$ cat src/rtl/iob_pcie_tx_arb_pkg.sv
// iob_pcie_tx_arb_pkg: shared state encoding and beat-count helper for the PCIe TX arbiter
package iob_pcie_tx_arb_pkg;

    typedef enum logic [1:0] {
        ST_IDLE = 2'd0,
        ST_OPEN = 2'd1,
        ST_XFER = 2'd2,
        ST_DONE = 2'd3
    } txarb_state_t;

    // Beat counter is one bit wider than the length so ceil() cannot overflow at len = 2^32-1
    localparam int BEAT_CNT_W = 33;

    // Number of channel beats needed to move len 32-bit words, bw words per beat
    function automatic logic [BEAT_CNT_W-1:0] beats_of(input logic [31:0] len, input int bw);
        logic [BEAT_CNT_W-1:0] w_sum;
        w_sum = {1'b0, len} + BEAT_CNT_W'(bw - 1);
        return w_sum / BEAT_CNT_W'(bw);
    endfunction

endpackage

$ cat src/rtl/iob_pcie_rr_arb.sv
// iob_pcie_rr_arb: round-robin grant from a request vector, pointer advances past each grant
module iob_pcie_rr_arb #(
    parameter int N_REQ = 2,
    parameter int GW    = 1
) (
    input  logic             PCIE_CLK,
    input  logic             PCIE_RST,
    input  logic [N_REQ-1:0] i_req,
    input  logic             i_upd,
    output logic [N_REQ-1:0] o_grant_oh,
    output logic [GW-1:0]    o_grant_id,
    output logic             o_any
);

    logic [GW-1:0] r_ptr;

    // Search from the pointer upward with wrap; scanning downward lets the nearest request win
    always_comb begin
        o_grant_oh = '0;
        o_grant_id = '0;
        o_any      = 1'b0;
        for (int k = N_REQ - 1; k >= 0; k--) begin
            if (i_req[(int'(r_ptr) + k) % N_REQ]) begin
                o_any      = 1'b1;
                o_grant_id = GW'((int'(r_ptr) + k) % N_REQ);
            end
        end
        o_grant_oh[o_grant_id] = o_any;
    end

    // Pointer moves to the requester after the one just granted
    always_ff @(posedge PCIE_CLK or posedge PCIE_RST) begin
        if (PCIE_RST)
            r_ptr <= '0;
        else if (i_upd && o_any)
            r_ptr <= (int'(o_grant_id) == N_REQ - 1) ? '0 : o_grant_id + 1'b1;
    end

endmodule

$ cat src/rtl/iob_pcie_tx_arb.sv
// iob_pcie_tx_arb: round-robin sharing of the PCIe CHNL_TX channel among N_REQ data sources
// Optional stall timeout enabled by defining IOB_PCIE_TXARB_TIMEOUT_EN.
module iob_pcie_tx_arb
    import iob_pcie_tx_arb_pkg::*;
#(
    parameter int N_REQ            = 2,
    parameter int C_PCI_DATA_WIDTH = 64,
    parameter int TIMEOUT_CYC      = 4096,
    localparam int GW              = (N_REQ > 1) ? $clog2(N_REQ) : 1
) (
    input  logic                          PCIE_CLK,
    input  logic                          PCIE_RST,
    input  logic [N_REQ-1:0]              req_valid,
    input  logic [N_REQ*32-1:0]           req_len,
    output logic [N_REQ-1:0]              req_ack,
    input  logic [N_REQ*C_PCI_DATA_WIDTH-1:0] src_data,
    input  logic [N_REQ-1:0]              src_valid,
    output logic [N_REQ-1:0]              src_ren,
    output logic                          PCIE_CHNL_TX,
    input  logic                          PCIE_CHNL_TX_ACK,
    output logic                          PCIE_CHNL_TX_LAST,
    output logic [31:0]                   PCIE_CHNL_TX_LEN,
    output logic [30:0]                   PCIE_CHNL_TX_OFF,
    output logic [C_PCI_DATA_WIDTH-1:0]   PCIE_CHNL_TX_DATA,
    output logic                          PCIE_CHNL_TX_DATA_VALID,
    input  logic                          PCIE_CHNL_TX_DATA_REN,
    output logic                          busy,
    output logic [GW-1:0]                 grant_id,
    output logic                          done,
    output logic                          err
);

    localparam int BEAT_WORDS = C_PCI_DATA_WIDTH / 32;

    if (N_REQ < 1 || N_REQ > 8) begin : g_bad_nreq
        $error("iob_pcie_tx_arb: N_REQ must be 1..8");
    end
    if (BEAT_WORDS < 1) begin : g_bad_width
        $error("iob_pcie_tx_arb: C_PCI_DATA_WIDTH must be at least 32");
    end
    if (TIMEOUT_CYC < 1) begin : g_bad_timeout
        $error("iob_pcie_tx_arb: TIMEOUT_CYC must be at least 1");
    end

    txarb_state_t            r_state;
    txarb_state_t            w_next;
    logic [31:0]             r_len;
    logic [GW-1:0]           r_gid;
    logic [BEAT_CNT_W-1:0]   r_beats;
    logic [N_REQ-1:0]        w_grant_oh;
    logic [GW-1:0]           w_gid;
    logic                    w_any;
    logic                    w_ld;
    logic [31:0]             w_len_sel;
    logic                    w_chnl;
    logic                    w_xfer;
    logic                    w_beat;
    logic                    w_timeout;

    iob_pcie_rr_arb #(
        .N_REQ (N_REQ),
        .GW    (GW)
    ) u_rr (
        .PCIE_CLK   (PCIE_CLK),
        .PCIE_RST   (PCIE_RST),
        .i_req      (req_valid),
        .i_upd      (r_state == ST_IDLE),
        .o_grant_oh (w_grant_oh),
        .o_grant_id (w_gid),
        .o_any      (w_any)
    );

    assign w_len_sel = req_len[w_gid*32 +: 32];
    assign w_chnl    = (r_state == ST_OPEN) || (r_state == ST_XFER);
    assign w_xfer    = (r_state == ST_XFER);
    assign w_beat    = PCIE_CHNL_TX_DATA_VALID && PCIE_CHNL_TX_DATA_REN;

    assign busy                    = (r_state != ST_IDLE);
    assign done                    = (r_state == ST_DONE);
    assign grant_id                = r_gid;
    assign PCIE_CHNL_TX            = w_chnl;
    assign PCIE_CHNL_TX_LAST       = w_chnl;
    assign PCIE_CHNL_TX_LEN        = r_len;
    assign PCIE_CHNL_TX_OFF        = '0;
    assign PCIE_CHNL_TX_DATA       = w_xfer ? src_data[r_gid*C_PCI_DATA_WIDTH +: C_PCI_DATA_WIDTH] : '0;
    assign PCIE_CHNL_TX_DATA_VALID = w_xfer && src_valid[r_gid];
    assign err                     = w_timeout;

    // Ack the grantee while idle and pop the grantee's source only on an actual beat
    always_comb begin
        req_ack = (r_state == ST_IDLE) ? w_grant_oh : '0;
        src_ren = '0;
        if (w_beat)
            src_ren[r_gid] = 1'b1;
    end

    // Next-state logic; a stall timeout overrides any transition back to IDLE
    always_comb begin
        w_next = r_state;
        w_ld   = 1'b0;
        case (r_state)
            ST_IDLE: if (w_any) begin
                w_ld   = 1'b1;
                w_next = (w_len_sel == 32'd0) ? ST_DONE : ST_OPEN;
            end
            ST_OPEN: if (PCIE_CHNL_TX_ACK) w_next = ST_XFER;
            ST_XFER: if (w_beat && r_beats == BEAT_CNT_W'(1)) w_next = ST_DONE;
            ST_DONE: w_next = ST_IDLE;
            default: w_next = ST_IDLE;
        endcase
        if (w_timeout)
            w_next = ST_IDLE;
    end

    // State register
    always_ff @(posedge PCIE_CLK or posedge PCIE_RST) begin
        if (PCIE_RST)
            r_state <= ST_IDLE;
        else
            r_state <= w_next;
    end

    // Latch the grantee's length and id at grant; count down remaining beats
    always_ff @(posedge PCIE_CLK or posedge PCIE_RST) begin
        if (PCIE_RST) begin
            r_len   <= '0;
            r_gid   <= '0;
            r_beats <= '0;
        end else if (w_ld) begin
            r_len   <= w_len_sel;
            r_gid   <= w_gid;
            r_beats <= beats_of(w_len_sel, BEAT_WORDS);
        end else if (w_beat) begin
            r_beats <= r_beats - 1'b1;
        end
    end

`ifdef IOB_PCIE_TXARB_TIMEOUT_EN
    localparam int SW = $clog2(TIMEOUT_CYC + 1);

    logic [SW-1:0] r_stall;

    assign w_timeout = w_chnl && !w_beat && (r_stall == SW'(TIMEOUT_CYC - 1));

    // Stall counter runs only while the channel is open and restarts on progress
    always_ff @(posedge PCIE_CLK or posedge PCIE_RST) begin
        if (PCIE_RST)
            r_stall <= '0;
        else
            r_stall <= (!w_chnl || w_beat || w_next != r_state) ? '0 : r_stall + 1'b1;
    end
`else
    assign w_timeout = 1'b0;
`endif

endmodule

$ cat config.mk
export PLATFORM = asap7
export DESIGN_NAME = iob_pcie_tx_arb
export DESIGN_NICKNAME = d
export VERILOG_FILES = /design/src/rtl/iob_pcie_tx_arb_pkg.sv /design/src/rtl/iob_pcie_rr_arb.sv /design/src/rtl/iob_pcie_tx_arb.sv
export SDC_FILE = /design/constraint.sdc
export NUM_CORES = 1
export LEC_CHECK = 0
export ABC_AREA = 1
export BUFFER_PORTS_ARGS = -buffer_cell BUFx4_ASAP7_75t_R
export CAP_MARGIN = 40
export CORE_ASPECT_RATIO = 1.2
export CORE_MARGIN = 1
export CORE_UTILIZATION = 38
export CORNER = BC
export CTS_CLUSTER_SIZE = 14
export DETAILED_ROUTE_END_ITERATION = 6
export SYNTH_ARGS = -nofsm -noshare
export SYNTH_HDL_FRONTEND = slang
export SYNTH_HIERARCHICAL = 1
export SYNTH_MINIMUM_KEEP_SIZE = 0
export SYNTH_SLANG_ARGS = --single-unit
$ cat constraint.sdc
# times in ps, capacitances in fF
create_clock -name PCIE_CLK -period 345 [get_ports PCIE_CLK]
set_input_delay 17.25 -clock PCIE_CLK [delete_from_list [all_inputs] [get_ports PCIE_CLK]]
set_output_delay 17.25 -clock PCIE_CLK [all_outputs]
set_load 2 [all_outputs]
==> reports/metrics.cfg, run 1 <==
[outcome]
status=completed

[yosys]
syn_area_um2=114
syn_inst=1021
synth_flop_cell=DFFASRHQNx1
ys_async_sr_fraction_pct=100
ys_types=37
ys_ff_latch=69
synth_largest_area_cell=DFFASRHQNx1
ys_warn_count=33
synth_top_cell_area_share_pct=23.0
yosysSeqAreaShare_pct=23.0
syn_avg_cell_area_um2=0.111
ys_top_cells_by_area=DFFASRHQNx1 23%, OA21x2 12%, NAND2x1 11%

[global_route]
grt_usage_pct=11.5
grt_max_degree=73
grt_pass1_vias=9317
overflow=0
grt_pass1_wl_mm=5.32

[sta]
tightest_slew_ps=170
finalSetupViolCount=0
grt_setup_unrepaired=false
fin_crit_ps=300
max_slew_margin_pct=46.8
fmax_mhz=3330
tns_ps=0
skew_ps=3.77
drv_slew=0
hold_viol=0
period_share_pct=87.0

[cells_and_area]
antennaDiodeCount=0
final_cell_mix=314 x BUFx4, 148 x NAND2x1, 136 x OA21x2, 131 x NOR2x1, 117 x INVx1
final_common_cell=BUFx4
finalNonFillerCells=1519
syn_to_final_growth_pct=32.5
final_cell_area_um2=151
final_util_pct=51.4
fin_nets=1576
drive_gt1_share_pct=41.2

[cts]
cts_buffer_depth=2
tritoncts=done
cts_setup_buffers=0
root_buffer=BUFx4
cts_resized=0
cts.clk_slew.worst_paths_ps=19
clock-sinks=69
h-tree-depth=3
clkLatencyLatePin_ps=50
cts_buffers=9

[run]
maxCapViolCount=0

[worst_setup_path]
critical_path_class=reg -> out
reg2reg_depth=8
rr_endpoint=r_beats[17]
path_common_cell=OA21x2
start_kind=flip-flop
worstPathMaxFanout=66
worstSetupEndpointType=primary output
crit_required_ps=328
path_cells=INVx2 > NOR2x2 > BUFx3 > OA21x2 > OA21x2 > BUFx4
max_stage_delay_ps=63
cp_slowest_cell=DFFASRHQNx1
rrSetupSlack_ps=47
cpLargestDelayFamily=buffers and inverters
cp.arrival_ps=283
path_buf_inv=3
rr_startpoint=r_state[0]

[drt]
finalWirelength_mm=3.59
firstDrtPassIters=3
ant_nets=0
viasPerCell=6.55
drc_errors=0
drtIter0Drc=200
vias=9949
wire_per_inst_um=2.36

[place]
dp.cells=1496
placed_area_um2=148
routabilityCongestion=0.592
io_buffers=305
dpl.hpwl_mm=3.03

[pwr]
intPower_mw=0.554
ir_drop_mv=2.64
pwr-share-clk_pct=28.4
p_per_area_mw_per_mm2=5700
p_leak_nw=96.0
switching_share_pct=35.4
power_frac_seq_pct=31.8
p_total_mw=0.858
p_switching_mw=0.304
pwr-share-comb_pct=39.7

[floorplanning]
die_h_um=20.9
initial_core_util_pct=38.8
rows=69
ios=338
fp.dieW_um=17.8
core_um2=293
fp.dieArea_um2=372

[min_path]
hp-start=req_len[32]
hold_path_end=PCIE_CHNL_TX_LEN[0]
hold_path.class=in -> reg
holdPathStages=4

worst reg2reg max path, stage by stage, from the launching register on:
cell and delay [ps]:
DFFASRHQNx1 63, INVx2 21, NOR2x2 11, OA211x2 34
NAND2x2 27, AND2x2 58, INVx3 36, AND2x2 27
AOI21x1 8
state kept, by name (all words and copies together), names as in the netlist:
register	count
PCIE_CHNL_TX_LEN	32
grant_id	1
r_beats	33
r_state	2
u_rr/r_ptr	1
worst max path at each step:
stage                     startpoint  cells after the start                     to  slack (ps)
after floorplan           u_rr/r_ptr                     12            r_beats[12]          90
after global placement    u_rr/r_ptr                     11            r_beats[14]          53
after detailed placement  r_state[0]                      8            r_beats[17]          54
after CTS                 r_state[0]                      8            r_beats[17]          49
after global routing      r_state[0]                      6  PCIE_CHNL_TX_DATA[16]          29
final                     r_state[0]                      6  PCIE_CHNL_TX_DATA[16]          45
power groups by stage:
stage          sequential (mW)  clock, mW  combinational (mW)
2_1_floorplan            0.280          0               0.217
3_3_place_gp             0.281          0               0.337
3_5_place_dp             0.280          0               0.340
4_1_cts                  0.273      0.245               0.342
5_1_grt                  0.274      0.255               0.356
6_report                 0.273      0.244               0.341
cell usage after synthesis (all sizes together), types with 3 or more instances:
cell type / number
NAND3: 13
AND2: 27
DFFASRHQN: 69
AO21: 62
NOR2: 143
AND4: 6
OR2: 9
OR4: 5
XOR2: 10
OA21: 136
AOI21: 52
OAI21: 52
BUF: 87
NOR3: 6
INV: 124
AND3: 40
AOI22: 3
NAND2: 162
layout make-up:
| cell class | instances | area (um^2) |
|---|---|---|
| Tie cell | 101 | 4.42 |
| Clock inverter | 4 | 0.335 |
| Tap cell | 138 | 4.02 |
| Clock buffer | 12 | 1.56 |
| Inverter | 124 | 5.60 |
| Fill cell | 1727 | 142 |
| Sequential cell | 69 | 26.2 |
| Timing Repair Buffer | 333 | 34.1 |
| Multi-Input combinational cell | 738 | 74.3 |
logic make-up after synthesis:
group / count (synthesis) / share of synthesized area, %
compound gates: 313 / 29.2
xor+xnor: 12 / 1.69
buf+inv: 211 / 11.4
flops: 69 / 23.0
other cells: 3 / 0.115
simple gates: 413 / 34.5
timing repair:
item / CTS / global route
endpoints found under the hold margin: 14 / 0
setup endpoints to repair: 0 / 0
hold buffers: 7 / 0
stage by stage:
step / setup slack [ps] / hold slack, ps
5_1_grt: 29.1 / 0.649
3_5_place_dp: 54.2 / 21.6
4_1_cts: 48.6 / 2.29
2_1_floorplan: 90.4 / 3.15
6_report: 44.8 / 3.28
3_3_place_gp: 52.5 / 21.6
per-layer routing:
metal  vias up  wire, um  global-route usage [%]
M1        3872         -                       -
M5           2       283                    5.60
M6           0         0                       0
M2        5196      1340                    25.6
M7           -         0                       0
M4         236       429                    5.76
M3         643      1540                    20.2
(Power assumes the default switching activity.)
==> run 2: changes to the inputs <==
Settings changed: GPL_TIMING_DRIVEN from default to 0.
==> reports/metrics.cfg, run 2 (same netlist as run 1, synthesis figures left out) <==
[pwr]
p_per_area_mw_per_mm2=5450
p_leak_nw=101
ir_drop_mv=1.89
p_total_mw=0.848

[cells_and_area]
drive_gt1_share_pct=43.8
final_cell_mix=314 x BUFx4, 148 x NAND2x1, 136 x OA21x2, 131 x NOR2x1, 118 x INVx1
final_common_cell=BUFx4
antennaDiodeCount=0
largest_register=r_beats
finalNonFillerCells=1586
syn_to_final_growth_pct=36.9
final_cell_area_um2=156
fin_nets=1643
largest_register_ff_count=33

[global_route]
grt_pass1_wl_mm=5.70
grt_max_degree=37
grt_usage_pct=12.6
overflow=0
grt_pass1_vias=9597

[floorplanning]
fp.dieArea_um2=372
die_h_um=20.9
ios=338
fp.dieW_um=17.8
core_um2=293
initial_core_util_pct=38.8
rows=69

[drt]
wl_m4_um=485
routed.top_layer=M5
finalWirelength_mm=3.88
wl_m2_mm=1.43
drtIter0Drc=177
drc_errors=0
wire_per_inst_um=2.45
firstDrtPassIters=2
vias=10200
ant_nets=0
wl_m3_mm=1.66
viasPerCell=6.44

[worst_setup_path]
path_common_cell=NAND2x1
max_stage_delay_ps=50
rrSetupSlack_ps=54
cp.arrival_ps=326
critical_path_class=reg -> reg
worstPathMaxFanout=10
rr_startpoint=u_rr/r_ptr
rr_endpoint=r_beats[14]
crit_required_ps=379
reg2reg_depth=12
start_kind=flip-flop
cp_slowest_cell=DFFASRHQNx1
path_cells=AOI21x1 > BUFx12f > BUFx6f > NAND2x1 > OAI21x1 > NAND2x1 > NOR2x1 > NAND2x1 > NOR2x2 > XOR2x2 > NAND2x1 > AOI21x1
path_buf_inv=2
worstSetupEndpointType=flip-flop
cpLargestDelayFamily=simple AND/OR/NAND/NOR gates

[cts]
clkLatencyLatePin_ps=48
clock-sinks=69
cts.clk_slew.worst_paths_ps=19
cts_buffers=9
cts_resized=0
h-tree-depth=3
cts_buffer_depth=2
root_buffer=BUFx4
tritoncts=done
cts_setup_buffers=0

[sta]
tns_ps=0
fmax_mhz=3430
max_slew_margin_pct=58.4
skew_ps=3.59
hold_viol=0
tightest_slew_ps=133
grt_setup_unrepaired=false
finalSetupViolCount=0
fin_crit_ps=291
period_share_pct=84.5
drv_slew=0

[min_path]
hold_path.class=in -> async

[place]
placed_area_um2=153
dp.cells=1563
routabilityCongestion=0.590
io_buffers=305
dpl.hpwl_mm=3.32

[run]
maxCapViolCount=0

[outcome]
status=completed

[run 2: cell count changes in the layout (fill, tap and decap cells not counted)]
cell	change
BUFx3	-10
BUFx4f	+1
INVx2	-1
BUFx12	-2
BUFx12f	+3
BUFx6f	-1
AND3x1	+1
BUFx8	+1
INVx3	+1
INVx1	+1
AND3x2	-1
BUFx2	+74
[run 2: final cells by class]
class	count	area (um^2)
tap	138	4.02
inverter	124	5.58
tie	101	4.42
clock inverter	5	0.408
fill	1767	137
sequential	69	26.2
multi-input combinational	738	74.3
clock buffer	11	1.27
timing repair buffer	313	32.0
buffer	87	7.44
[run 2: metrics by stage]
step	setup WS, ps	util (%)	hold WS [ps]
6_report	53.5	53.1	3.77
3_5_place_dp	60.3	52.4	21.9
2_1_floorplan	90.4	-	3.15
4_1_cts	55.2	53.1	1.76
3_3_place_gp	62.7	52.3	21.4
5_1_grt	42.5	53.1	1.60
[run 2: timing repair]
action | 4_1_cts | 5_1_grt
endpoints found under the hold margin | 11 | 0
endpoints found under the setup margin | 0 | 0
hold buffers | 7 | 0
[run 2: worst min-delay path, stage by stage]
cell and delay, ps:
BUFx2 10, BUFx4 18, BUFx2 13, INVx1 5, BUFx2 12
[run 2: how the worst max path moves through the flow]
| stage | startpoint | end | slack [ps] | cells after the start |
|---|---|---|---|---|
| finish | u_rr/r_ptr | r_beats[14] | 54 | 12 |
| global route | u_rr/r_ptr | r_beats[13] | 42 | 12 |
| CTS | u_rr/r_ptr | r_beats[13] | 55 | 12 |
| detailed placement | u_rr/r_ptr | r_beats[13] | 60 | 12 |
| global placement | u_rr/r_ptr | r_beats[13] | 63 | 12 |
| floorplan | u_rr/r_ptr | r_beats[12] | 90 | 12 |
[run 2: report_power, final]
part / leakage [nW] / internal (mW) / switching [mW]
Combinational: 91.3 / 0.185 / 0.170
Clock: 1.28 / 0.0965 / 0.122
Sequential: 8.42 / 0.258 / 0.0157
[run 2: per-layer routing]
metal  GRT usage, %  up-vias
M1                -     4006
M2             27.0     5336
M3             22.3      647
M4             6.80      225
M5             6.16        0
M6                0        0
M7                0        -
